File: config.mk
export PLATFORM = asap7
export DESIGN_NAME = matmul_tile_scheduler_flat
export DESIGN_NICKNAME = d
export VERILOG_FILES = /design/src/rtl/matmul_tile_scheduler_if.sv /design/src/rtl/matmul_tile_scheduler.sv /design/src/flat_wrapper.sv
export SDC_FILE = /design/constraint.sdc
export NUM_CORES = 1
export LEC_CHECK = 0
export ABC_CLOCK_PERIOD_IN_PS = 540
export BUFFER_PORTS_ARGS = -buffer_cell BUFx2_ASAP7_75t_R
export CORE_MARGIN = 1
export CORE_UTILIZATION = 26
export CORNER = TC
export DETAILED_ROUTE_END_ITERATION = 8
export HOLD_SLACK_MARGIN = 2.0
export PLACE_DENSITY = 0.48
export SETUP_SLACK_MARGIN = 2.0
export SYNTH_ARGS = -nofsm -noshare
export SYNTH_HDL_FRONTEND = slang
export SYNTH_SLANG_ARGS = --single-unit
File: constraint.sdc
# times in ps, capacitances in fF
create_clock -name clk -period 540 [get_ports clk]
set_input_delay 108 -clock clk [delete_from_list [all_inputs] [get_ports clk]]
set_output_delay 108 -clock clk [all_outputs]
set_load 2 [all_outputs]
File: src/rtl/matmul_tile_scheduler_if.sv
// ---------------------------------------------------------------------------
// matmul_tile_scheduler_if
// Bundles the two buses around the tile scheduler:
//   - command channel : cmd_valid/cmd_ready plus tile counts, base and rows
//   - systolic channel: start/clear/rows/address out, busy/done back in
// modport master : the scheduler (accepts commands, drives the systolic ctrl)
// modport slave  : its environment (command source + systolic controller)
// ---------------------------------------------------------------------------
interface matmul_tile_scheduler_if #(
   parameter int CNT_W = 8
);
   logic             cmd_valid;
   logic             cmd_ready;
   logic [CNT_W-1:0] cmd_m_tiles;
   logic [CNT_W-1:0] cmd_k_tiles;
   logic [CNT_W-1:0] cmd_acc_base;
   logic [7:0]       cmd_rows;

   logic             sys_start;
   logic [7:0]       sys_rows;
   logic [CNT_W-1:0] sys_acc_addr;
   logic             sys_acc_clear;
   logic             sys_busy;
   logic             sys_done;

   modport master (
      input  cmd_valid, cmd_m_tiles, cmd_k_tiles, cmd_acc_base, cmd_rows,
      output cmd_ready,
      output sys_start, sys_rows, sys_acc_addr, sys_acc_clear,
      input  sys_busy, sys_done
   );

   modport slave (
      output cmd_valid, cmd_m_tiles, cmd_k_tiles, cmd_acc_base, cmd_rows,
      input  cmd_ready,
      input  sys_start, sys_rows, sys_acc_addr, sys_acc_clear,
      output sys_busy, sys_done
   );
endinterface

File: src/rtl/matmul_tile_scheduler.sv
// ---------------------------------------------------------------------------
// matmul_tile_scheduler
// Runs an M x K tile loop over the 3x3 systolic controller. Each (m,k) gets
// one sys_start; k==0 is preceded by a one-cycle accumulator clear, k>0
// accumulates. Output tile m lands at acc_base+m (wraps mod 2^CNT_W).
//
// Ports:
//   clk, rst_n      clock, asynchronous active-low reset
//   bus (master)    command channel in, systolic control out
//   operands_ready  weight+input FIFOs hold a full tile
//   abort           stop issuing new tiles; the in-flight tile completes
//   sched_busy      high from command accept through the done cycle
//   sched_done      1-cycle completion pulse, sched_aborted qualifies it
//   cur_m, cur_k    current tile indices
//   perf_cycles/perf_stall  (only with TILE_SCHED_PERF_EN defined)
//
// Build option: TILE_SCHED_PERF_EN adds saturating busy/stall counters.
// ---------------------------------------------------------------------------
module matmul_tile_scheduler #(
   parameter int CNT_W    = 8,
   parameter int ROWS_DEF = 3
) (
   input  logic                   clk,
   input  logic                   rst_n,
   matmul_tile_scheduler_if.master bus,
   input  logic                   operands_ready,
   input  logic                   abort,
   output logic                   sched_busy,
   output logic                   sched_done,
   output logic                   sched_aborted,
   output logic [CNT_W-1:0]       cur_m,
   output logic [CNT_W-1:0]       cur_k
`ifdef TILE_SCHED_PERF_EN
   ,
   output logic [31:0]            perf_cycles,
   output logic [31:0]            perf_stall
`endif
);

   typedef enum logic [2:0] {
      IDLE, WAIT_OPS, PRECLR, START, WAIT_BUSY, WAIT_DONE, NEXT, FINISH
   } state_t;

   state_t           state, state_nxt;
   logic [CNT_W-1:0] m_tiles, k_tiles, acc_base;
   logic [CNT_W-1:0] m_cnt, k_cnt, acc_addr;
   logic [7:0]       rows;
   logic             abort_flag;

   logic accept, cmd_empty, last_k, last_m, finish_run, stop_req;

   assign accept    = bus.cmd_valid && (state == IDLE);
   assign cmd_empty = (bus.cmd_m_tiles == '0) || (bus.cmd_k_tiles == '0);
   // One extra bit so M or K of 2^CNT_W-1 cannot overflow the compare
   assign last_k    = ({1'b0, k_cnt} + (CNT_W+1)'(1)) == {1'b0, k_tiles};
   assign last_m    = ({1'b0, m_cnt} + (CNT_W+1)'(1)) == {1'b0, m_tiles};
   assign finish_run = (last_m && last_k) || abort_flag;
   assign stop_req  = abort || abort_flag;

   // ---------------- state register ----------------
   always_ff @(posedge clk or negedge rst_n) begin
      if (!rst_n) state <= IDLE;
      else        state <= state_nxt;
   end

   // ---------------- next state / outputs ----------------
   always_comb begin
      state_nxt         = state;
      bus.cmd_ready     = 1'b0;
      bus.sys_start     = 1'b0;
      bus.sys_acc_clear = 1'b0;
      sched_busy        = 1'b1;
      sched_done        = 1'b0;
      sched_aborted     = 1'b0;
      unique case (state)
         IDLE: begin
            bus.cmd_ready = 1'b1;
            sched_busy    = 1'b0;
            if (bus.cmd_valid) state_nxt = cmd_empty ? FINISH : WAIT_OPS;
         end
         WAIT_OPS: begin
            if (stop_req)            state_nxt = FINISH;
            else if (operands_ready) state_nxt = (k_cnt == '0) ? PRECLR : START;
         end
         PRECLR: begin
            // controller latches the clear while idle, so it leads start by one
            bus.sys_acc_clear = 1'b1;
            state_nxt         = START;
         end
         START: begin
            bus.sys_start = 1'b1;
            state_nxt     = WAIT_BUSY;
         end
         WAIT_BUSY: begin
            // a very short tile may finish before busy is ever observed
            if (bus.sys_done)      state_nxt = NEXT;
            else if (bus.sys_busy) state_nxt = WAIT_DONE;
         end
         WAIT_DONE: begin
            if (bus.sys_done) state_nxt = NEXT;
         end
         NEXT: begin
            state_nxt = finish_run ? FINISH : WAIT_OPS;
         end
         FINISH: begin
            sched_done    = 1'b1;
            sched_aborted = abort_flag;
            state_nxt     = IDLE;
         end
         default: state_nxt = IDLE;
      endcase
   end

   // ---------------- datapath ----------------
   always_ff @(posedge clk or negedge rst_n) begin
      if (!rst_n) begin
         m_tiles    <= '0;
         k_tiles    <= '0;
         acc_base   <= '0;
         m_cnt      <= '0;
         k_cnt      <= '0;
         acc_addr   <= '0;
         rows       <= '0;
         abort_flag <= 1'b0;
      end else begin
         if (accept) begin
            m_tiles  <= bus.cmd_m_tiles;
            k_tiles  <= bus.cmd_k_tiles;
            acc_base <= bus.cmd_acc_base;
            m_cnt    <= '0;
            k_cnt    <= '0;
            rows     <= (bus.cmd_rows == 8'd0) ? 8'(ROWS_DEF) : bus.cmd_rows;
            if (!cmd_empty) acc_addr <= bus.cmd_acc_base;
         end

         // Counters only advance when another tile follows, so cur_m/cur_k
         // keep pointing at the last issued tile after the run ends.
         if (state == NEXT && !finish_run) begin
            if (last_k) begin
               k_cnt    <= '0;
               m_cnt    <= m_cnt + CNT_W'(1);
               acc_addr <= acc_base + m_cnt + CNT_W'(1);
            end else begin
               k_cnt <= k_cnt + CNT_W'(1);
            end
         end

         // Sticky abort: any request while a run is active ends it at the
         // next tile boundary; dropped as the FSM returns to IDLE.
         if (state == FINISH)                 abort_flag <= 1'b0;
         else if (state != IDLE && abort)     abort_flag <= 1'b1;
      end
   end

   assign bus.sys_acc_addr = acc_addr;
   assign bus.sys_rows     = rows;
   assign cur_m            = m_cnt;
   assign cur_k            = k_cnt;

`ifdef TILE_SCHED_PERF_EN
   always_ff @(posedge clk or negedge rst_n) begin
      if (!rst_n) begin
         perf_cycles <= '0;
         perf_stall  <= '0;
      end else if (accept) begin
         perf_cycles <= '0;
         perf_stall  <= '0;
      end else begin
         if (sched_busy && perf_cycles != '1)
            perf_cycles <= perf_cycles + 32'd1;
         if (state == WAIT_OPS && !operands_ready && perf_stall != '1)
            perf_stall <= perf_stall + 32'd1;
      end
   end
`endif

endmodule
File: src/flat_wrapper.sv
// flat-port wrapper written by rule: the top's interface ports become plain ports
module matmul_tile_scheduler_flat 
#(
   parameter int CNT_W    = 8,
   parameter int ROWS_DEF = 3
)
  (clk, rst_n, operands_ready, abort, sched_busy, sched_done, sched_aborted, cur_m, cur_k, bus_cmd_valid, bus_cmd_m_tiles, bus_cmd_k_tiles, bus_cmd_acc_base, bus_cmd_rows, bus_cmd_ready, bus_sys_start, bus_sys_rows, bus_sys_acc_addr, bus_sys_acc_clear, bus_sys_busy, bus_sys_done);
  matmul_tile_scheduler_if #(.CNT_W(CNT_W)) bus_i ();
  input  logic clk;
  input  logic rst_n;
  input  logic operands_ready;
  input  logic abort;
  output logic sched_busy;
  output logic sched_done;
  output logic sched_aborted;
  output logic [CNT_W-1:0] cur_m;
  output logic [CNT_W-1:0] cur_k;
  input wire logic [$bits(bus_i.cmd_valid)-1:0] bus_cmd_valid;
  input wire logic [$bits(bus_i.cmd_m_tiles)-1:0] bus_cmd_m_tiles;
  input wire logic [$bits(bus_i.cmd_k_tiles)-1:0] bus_cmd_k_tiles;
  input wire logic [$bits(bus_i.cmd_acc_base)-1:0] bus_cmd_acc_base;
  input wire logic [$bits(bus_i.cmd_rows)-1:0] bus_cmd_rows;
  output wire logic [$bits(bus_i.cmd_ready)-1:0] bus_cmd_ready;
  output wire logic [$bits(bus_i.sys_start)-1:0] bus_sys_start;
  output wire logic [$bits(bus_i.sys_rows)-1:0] bus_sys_rows;
  output wire logic [$bits(bus_i.sys_acc_addr)-1:0] bus_sys_acc_addr;
  output wire logic [$bits(bus_i.sys_acc_clear)-1:0] bus_sys_acc_clear;
  input wire logic [$bits(bus_i.sys_busy)-1:0] bus_sys_busy;
  input wire logic [$bits(bus_i.sys_done)-1:0] bus_sys_done;
  assign bus_i.cmd_valid = bus_cmd_valid;
  assign bus_i.cmd_m_tiles = bus_cmd_m_tiles;
  assign bus_i.cmd_k_tiles = bus_cmd_k_tiles;
  assign bus_i.cmd_acc_base = bus_cmd_acc_base;
  assign bus_i.cmd_rows = bus_cmd_rows;
  assign bus_cmd_ready = bus_i.cmd_ready;
  assign bus_sys_start = bus_i.sys_start;
  assign bus_sys_rows = bus_i.sys_rows;
  assign bus_sys_acc_addr = bus_i.sys_acc_addr;
  assign bus_sys_acc_clear = bus_i.sys_acc_clear;
  assign bus_i.sys_busy = bus_sys_busy;
  assign bus_i.sys_done = bus_sys_done;
  matmul_tile_scheduler #(.CNT_W(CNT_W), .ROWS_DEF(ROWS_DEF)) u_core (.clk(clk), .rst_n(rst_n), .bus(bus_i), .operands_ready(operands_ready), .abort(abort), .sched_busy(sched_busy), .sched_done(sched_done), .sched_aborted(sched_aborted), .cur_m(cur_m), .cur_k(cur_k));
endmodule
After elaboration in Yosys (flattened, before gate mapping)
Index checks and enable logic that the tools add are counted.

word-level totals
  output and inout port bits = 38
  register bits = 60
  bits of input ports = 39
  word-level logic and storage cells = 74

operators by class
  $add $sub $neg = 6
  mux-type cells = 29
  equality and inequality tests = 13
  reductions and logical operators = 17

operator list
  operator             count
  $mux 8               11
  $logic_not 8->1      4
  $add 8x1->8 const B  3
  $mux 3               8
  $pmux 3 s8           1
  $add 8x1->9 const B  2
  $eq 9x8->1           2
  $eq 3x3->1 const B   4
  $mux 1               9
  $add 8x8->8          1
  $eq 3x2->1 const B   2
  $logic_and 1x1->1    4
  $ne 2x2->1 const B   2
  $reduce_and 4->1     1
  $reduce_bool 2->1    2
  $eq 3x1->1 const B   1
  $logic_not 3->1      1
  $logic_or 1x1->1     3
  $ne 3x2->1 const B   1
  $ne 3x3->1 const B   1
  $reduce_bool 3->1    1
  $logic_not 1->1      1

Logic depth before layout (Yosys ltp)
Gate-level depths: netlist (run 1).

  depth after elaboration = 7
  depth in mapped cells = 14
  mapped depth without buffers = 13

Least setup slack after synthesis (run 1)
Ideal clock, no wire load.

  path kind = register to register
  start point = reg u_core.m_cnt[1] (netlist: u_core.cur_m[1])
  end point = reg u_core.acc_addr[7] (netlist: u_core.bus.sys_acc_addr[7])
  clock period less this slack = 417.9 ps
  arrival = 409.2 ps
  path slack = 122.1 ps
  cell stages (with the launch flop) = 15
  cell sequence = DFFASRHQNx1 -> BUFx6f -> INVx1 -> FAx1 -> INVx1 -> FAx1 -> INVx1 -> FAx1 -> INVx1 -> FAx1 -> MAJx2 -> MAJx2 -> XNOR2x2 -> AND2x2 -> OR3x1

on the way
  cells in the longest elaborated chain, start to end = 7
  elaborated cells on any way between the ends = 10

ends and longest elaborated chain
  element                                                              line                          RTL
  from (decl)                                                          matmul_tile_scheduler.sv:46   logic [CNT_W-1:0] m_cnt, k_cnt, acc_addr;
  from (signal assigned)                                               matmul_tile_scheduler.sv:141  m_cnt <= m_cnt + CNT_W'(1);
  parallel branches: the longest is 6 deep, another holds $add 8x8->8  n/a
  $mux 8 (*)                                                           matmul_tile_scheduler.sv:138  if (state == NEXT && !finish_run) begin
  to (signal assigned)                                                 matmul_tile_scheduler.sv:133  if (!cmd_empty) acc_addr <= bus.cmd_acc_base;
  to (signal assigned)                                                 matmul_tile_scheduler.sv:142  acc_addr <= acc_base + m_cnt + CNT_W'(1);
  to (decl)                                                            matmul_tile_scheduler.sv:46

Every way passes the cells marked *.
A chain may end at the register's enable or synchronous reset.

Final worst setup path (run 1)
Ends and elaborated chain as after synthesis.

==> flow_summary.toml, run 1 <==
[status]
run_status = "finished, final reports clean"

[floorplanning]
initial_core_util = 0.267
fp.dieArea_um2 = 277
io_pins = 77
fp.dieW_um = 16.6
chipHeight_um = 16.6
core_um2 = 209
num_rows = 53

[timing]
hold_violations = 0
tightest_slew_ps = 156
rsz0062_at_grt = "false"
fin_skew_ps = 4.17
slew_headroom = 0.511
drv_slew = 0
fmax_mhz = 2190
fin_crit_sh = 0.846
setup_tns_ps = 0
period_minus_slack_ps = 457
setup_viol = 0

[yosys]
async_reset_ff_frac = 1.00
synth_ff_type = "DFFASRHQNx1"
synth_top_area_cell = "DFFASRHQNx1"
syn_inst = 409
yosysSeqAreaShare = 0.408
syn_area_per_cell_um2 = 0.136
ys_ff_latch = 60
synth_area_leaders = "DFFASRHQNx1 (41%), AO21x1 (7.1%), XNOR2x2 (5.2%), INVx1 (4.6%), AND3x1 (4.1%)"
synth_warnings = 1
synth_area_um2 = 55.8
synth_top_area_share = 0.408
synthDistinctLibCells = 41
netlist_top_cells_count = "DFFASRHQNx1 (60), INVx1 (59), AO21x1 (45), AND3x1 (26), NOR2x1 (22)"
yosysMostFrequentCell = "DFFASRHQNx1"

[cells_and_area]
syn_to_final_growth_pct = 21.3
num_antenna_cells = 0
nets = 583
drive_gt1_frac = 0.329

[worst_setup_path]
crit_path_end_kind = "flip-flop"
critical_path.startpoint_type = "flip-flop"
worst_ep_required_time_ps = 595
crit_type = "reg2reg"
worstPathArrival_ps = 512
crit_fanout = 7

[route]
first_pass_iters = 4
wl_per_cell_um = 2.06
drt-initial-drc-count = 89
vias = 4173
routed_wirelength_um = 1340
post_drt_via_cell_ratio = 6.42
antenna_left = 0
drc = 0

[pwr]
power.switching_w = 0.000280
power.total_w = 0.000733
intPower_w = 0.000453
p_comb_frac = 0.499
sw_frac_of_total = 0.382
ir_drop_uv = 1810
p_per_area_mw_per_mm2 = 10800
pwr-share-seq = 0.349
clock_power_share = 0.152
p_leak_nw = 47.6

[clock_tree]
numCtsBuffers = 9
ctsHtreeMaxLevel = 3
clk_pin_slew_ps = 20
clk_latency_ps = 62
cts_post_setup_buffers_inserted = 0
cts_tree = "done"
clockBufferDepth = 2
cts_sinks = 60
root_buffer = "BUFx4"
cts-resized-gates = 0
hold_buffers = 0

[placement]
io_buffers = 76
dpl.hpwl_um = 1030
gp_congestion = 0.549

[hold_path]
min_path_type = "reg2reg"

[global_route]
grt_max_degree = 34
grt_usage = 0.0604
grt_first_pass_wirelength_um = 2110
grt_pass1_vias = 4005
grt_overflow = 0

[flow_run]
drv_cap = 0
-- per-stage QoR --
stage / setup WS, ps / std cells / hold WS, ps / utilization / instance area, um2
after floorplan: 122 / 468 / 55.2 / - / 58.4
after global placement: 90.8 / 635 / 57.9 / 0.315 / 65.8
after detailed placement: 87.5 / 635 / 57.0 / 0.315 / 65.8
after CTS: 82.0 / 650 / 57.6 / 0.324 / 67.7
after global routing: 62.6 / 650 / 59.6 / 0.324 / 67.7
final: 83.3 / 650 / 57.0 / 0.324 / 67.7
-- final cells by class --
cell class / instances / area (um2)
clock buffer: 15 / 1.90
fill: 1047 / 141
inverter: 59 / 2.58
multi-input combinational: 266 / 28.5
sequential: 60 / 22.7
tap: 106 / 3.09
tie: 60 / 2.62
timing repair buffer: 84 / 6.24
-- power groups by stage --
| stage | clock, W | combinational [W] | sequential, W |
|---|---|---|---|
| 2_1_floorplan | 0 | 0.000315 | 0.000241 |
| 3_3_place_gp | 0 | 0.000367 | 0.000259 |
| 3_5_place_dp | 0 | 0.000367 | 0.000260 |
| 4_1_cts | 0.000113 | 0.000369 | 0.000256 |
| 5_1_grt | 0.000119 | 0.000386 | 0.000261 |
| 6_report | 0.000111 | 0.000366 | 0.000256 |
-- path summary, 6_finish.rpt --
kind	startpoint	endpoint	slack, ps	depth (start not counted)
min	u_core.bus.sys_rows[1]	u_core.bus.sys_rows[1]	57	1
max in group asynchronous	rst_n	u_core.bus.sys_acc_addr[7]	364	2
min reg2reg	u_core.bus.sys_rows[1]	u_core.bus.sys_rows[1]	57	1
min in group asynchronous	rst_n	u_core.bus.sys_rows[7]	67	1
max reg2reg	u_core.cur_m[1]	u_core.bus.sys_acc_addr[7]	83	13
max	u_core.cur_m[1]	u_core.bus.sys_acc_addr[7]	83	13
-- critical path: stages, from the launching register on --
cell and delay [ps]:
DFFASRHQNx1 86, INVx1 37, FAx1 30, INVx1 18, FAx1 23, INVx1 18, FAx1 34, INVx1 21
FAx1 38, MAJx2 39, MAJx2 24, XNOR2x2 34, AND2x2 19, OR3x1 28
-- kinds of logic (layout without fill, tap and decap cells) --
kind of cell / Yosys count / count (layout) / synth area share
xor+xnor: 24 / 24 / 0.0692
simple gates: 127 / 127 / 0.216
compound gates: 107 / 107 / 0.202
other cells: 1 / 60 / 0.000784
fa+ha+maj: 8 / 8 / 0.0240
buf+inv: 82 / 158 / 0.0805
flops: 60 / 60 / 0.408
-- registers in the layout (all words and copies together) (netlist names) --
signal,count
u_core.abort_flag,1
u_core.acc_base,8
u_core.bus.sys_acc_addr,8
u_core.bus.sys_rows,8
u_core.cur_k,8
u_core.cur_m,8
u_core.k_tiles,8
u_core.m_tiles,8
u_core.state,3
-- per-layer routing --
metal	routed length (um)	global-route usage
M2	558	0.142
M3	631	0.114
M4	96	0.0174
M5	55	0.0241
M6	0	0
M7	0	0
-- cells in the final DEF, fill, tap and decap left out, types with 2 or more instances in the layout --
cell         count
OA211x2          9
INVx1           59
XOR2x2           5
OR5x1            5
NAND2x1         19
BUFx3            8
MAJx2            4
AO22x1           2
AOI22x1          4
BUFx2           77
AO21x1          45
AND2x2           9
OA21x2          16
AO32x1           2
AOI21x1         12
XNOR2x2         18
AO21x2           3
AND4x2           2
FAx1             4
OAI21x1          9
NOR3x1           4
AND4x1           5
OR2x2            6
BUFx8            4
DFFASRHQNx1     60
OR4x1            9
OR3x1           15
TIEHIx1         60
NOR2x1          22
BUFx4            9
AND3x1          26
Power figures use the tool's default switching activity.
==> inputs of run 2 (changes only) <==
--- a/config.mk
+++ b/config.mk
@@ -5,14 +5,14 @@
 export SDC_FILE = /design/constraint.sdc
 export NUM_CORES = 1
 export LEC_CHECK = 0
-export ABC_CLOCK_PERIOD_IN_PS = 540
+export ABC_CLOCK_PERIOD_IN_PS = 410
 export BUFFER_PORTS_ARGS = -buffer_cell BUFx2_ASAP7_75t_R
 export CORE_MARGIN = 1
 export CORE_UTILIZATION = 26
 export CORNER = TC
 export DETAILED_ROUTE_END_ITERATION = 8
 export HOLD_SLACK_MARGIN = 2.0
-export PLACE_DENSITY = 0.48
+export PLACE_DENSITY = 0.5
 export SETUP_SLACK_MARGIN = 2.0
 export SYNTH_ARGS = -nofsm -noshare
 export SYNTH_HDL_FRONTEND = slang
==> constraint.sdc (replaced) <==
# times in ps, capacitances in fF
create_clock -name clk -period 410 [get_ports clk]
set_input_delay 82 -clock clk [delete_from_list [all_inputs] [get_ports clk]]
set_output_delay 82 -clock clk [all_outputs]
set_load 2 [all_outputs]
==> run 2 against run 1 <==
Net effect: count of clock-buffer cells in the layout stayed put; sequential share of layout area down 1.5 points; global-route usage grew 0.081 points; routed wire length rose by 3.1%; via count up 4.3%; cell count rose by 4.9%; hold slack got worse by 22 ps; core utilization is 1.5 points higher; non-clock buffer count is 32 higher; clock power is 30% higher; worst setup slack worse by 76 ps.
==> flow_summary.toml, run 2 (synthesized netlist as in run 1, its figures left out) <==
[status]
run_status = "finished, final reports clean"

[global_route]
grt_first_pass_wirelength_um = 2120
grt_usage = 0.0612
grt_max_degree = 35
grt_overflow = 0
grt_pass1_vias = 4055

[timing]
period_minus_slack_ps = 403
tightest_slew_ps = 130
fin_skew_ps = 4.51
fin_crit_sh = 0.983
hold_violations = 0
rsz0062_at_grt = "true"
setup_viol = 0
setup_tns_ps = 0
fmax_mhz = 2480
slew_headroom = 0.595
drv_slew = 0

[worst_setup_path]
reg2reg_depth = 10
max_stage_delay_ps = 64
path_buf_inv = 2
crit_family = "simple AND/OR/NAND/NOR gates"
worstPathArrival_ps = 449
crit_type = "reg2reg"
path_common_cell = "OR5x1"
crit_path_end_kind = "flip-flop"
crit_path_cell_trace = "BUFx3, OR3x1, XNOR2x1, XNOR2x2, OR5x1, AO21x1, BUFx6f, OR5x1, NAND2x1, OA21x2"
cp_num_cells = 10
critical_path.startpoint_type = "flip-flop"
crit_fanout = 10
worst_ep_required_time_ps = 456
critPathSlowestCell = "DFFASRHQNx1"

[cells_and_area]
num_antenna_cells = 0
final_common_cell = "BUFx2"
fin_area_um2 = 70.8
drive_gt1_frac = 0.372
mostFrequentLayoutCells = "BUFx2 (78), DFFASRHQNx1 (60), TIEHIx1 (60)"
nets = 615
layoutNonFillerInstCount = 682
syn_to_final_growth_pct = 26.9

[floorplanning]
core_um2 = 209
chipHeight_um = 16.6
fp.dieArea_um2 = 277
io_pins = 77
num_rows = 53
initial_core_util = 0.267
fp.dieW_um = 16.6

[placement]
dp_cells = 660
dpl.hpwl_um = 1070
place_area_um2 = 68.3
io_buffers = 76
gp_congestion = 0.547

[pwr]
p_per_area_mw_per_mm2 = 14100
p_leak_nw = 54.2
ir_drop_uv = 2270

[clock_tree]
clk_latency_ps = 63
cts_tree = "done"
clockBufferDepth = 2
numCtsBuffers = 9
clk_pin_slew_ps = 22
ctsHtreeMaxLevel = 3
root_buffer = "BUFx4"
cts_sinks = 60

[route]
drc = 0
wl_per_cell_um = 2.03
drt-initial-drc-count = 85
post_drt_via_cell_ratio = 6.38
first_pass_iters = 2
routed_wirelength_um = 1380
vias = 4351
antenna_left = 0

[flow_run]
drv_cap = 0

[hold_path]
min_path_type = "in2async"
## run 2: final timing paths
path / from / end / slack [ps]
setup / recovery: u_core.cur_k[2] / u_core.state[1] / 7
hold / removal: rst_n / u_core.bus.sys_rows[4] / 35
setup reg to reg: u_core.cur_k[2] / u_core.state[1] / 7
hold reg to reg: u_core.bus.sys_rows[0] / u_core.bus.sys_rows[0] / 58
max in group asynchronous: rst_n / u_core.k_tiles[4] / 278
min in group clk: bus_cmd_rows[0] / u_core.bus.sys_rows[0] / 40
## run 2: final cells by class
cell class	instances	area, um2
fill	1013	138
multi-input combinational	266	28.6
sequential	60	22.7
timing repair buffer	116	9.33
tap	106	3.09
tie	60	2.62
inverter	59	2.60
clock buffer	15	1.82
## run 2: stage by stage
step                      hold WS [ps]   util  total power [W]  setup slack [ps]
final                             34.9  0.339         0.000996              7.05
after global routing              33.7  0.339          0.00104             -3.41
after CTS                         35.5  0.336         0.000991              2.06
after detailed placement          57.7  0.327         0.000848              2.81
after global placement            57.6  0.327         0.000845              5.21
after floorplan                   55.2      -         0.000733             0.251
## run 2: worst reg2reg max path: stages, from the launching register on
cell and delay, ps:
DFFASRHQNx1 64, BUFx3 28, OR3x1 37, XNOR2x1 21, XNOR2x2 38, OR5x1 45
AO21x1 30, BUFx6f 27, OR5x1 55, NAND2x1 18, OA21x2 23
## run 2: what timing repair did
| item | in CTS | in global routing |
|---|---|---|
| setup buffers | 0 | 7 |
| gates resized for setup | 0 | 3 |
| hold endpoints to repair | 0 | 0 |
| endpoints found under the setup margin | 0 | 21 |
| hold buffers | 0 | 0 |
## run 2: where the power goes
part,leakage [nW],switching (W),total [W],internal [W]
Clock,2.30,0.0000636,0.000144,0.0000805
Combinational,41.9,0.000247,0.000523,0.000276
Sequential,9.99,0.0000666,0.000329,0.000262
## run 2: layer usage
metal,track usage,vias up,wire [um]
M3,0.116,234,659
M7,0,-,0
M2,0.138,2428,545
M4,0.0189,55,112
M1,-,1634,-
M6,0,0,0
M5,0.0279,0,67
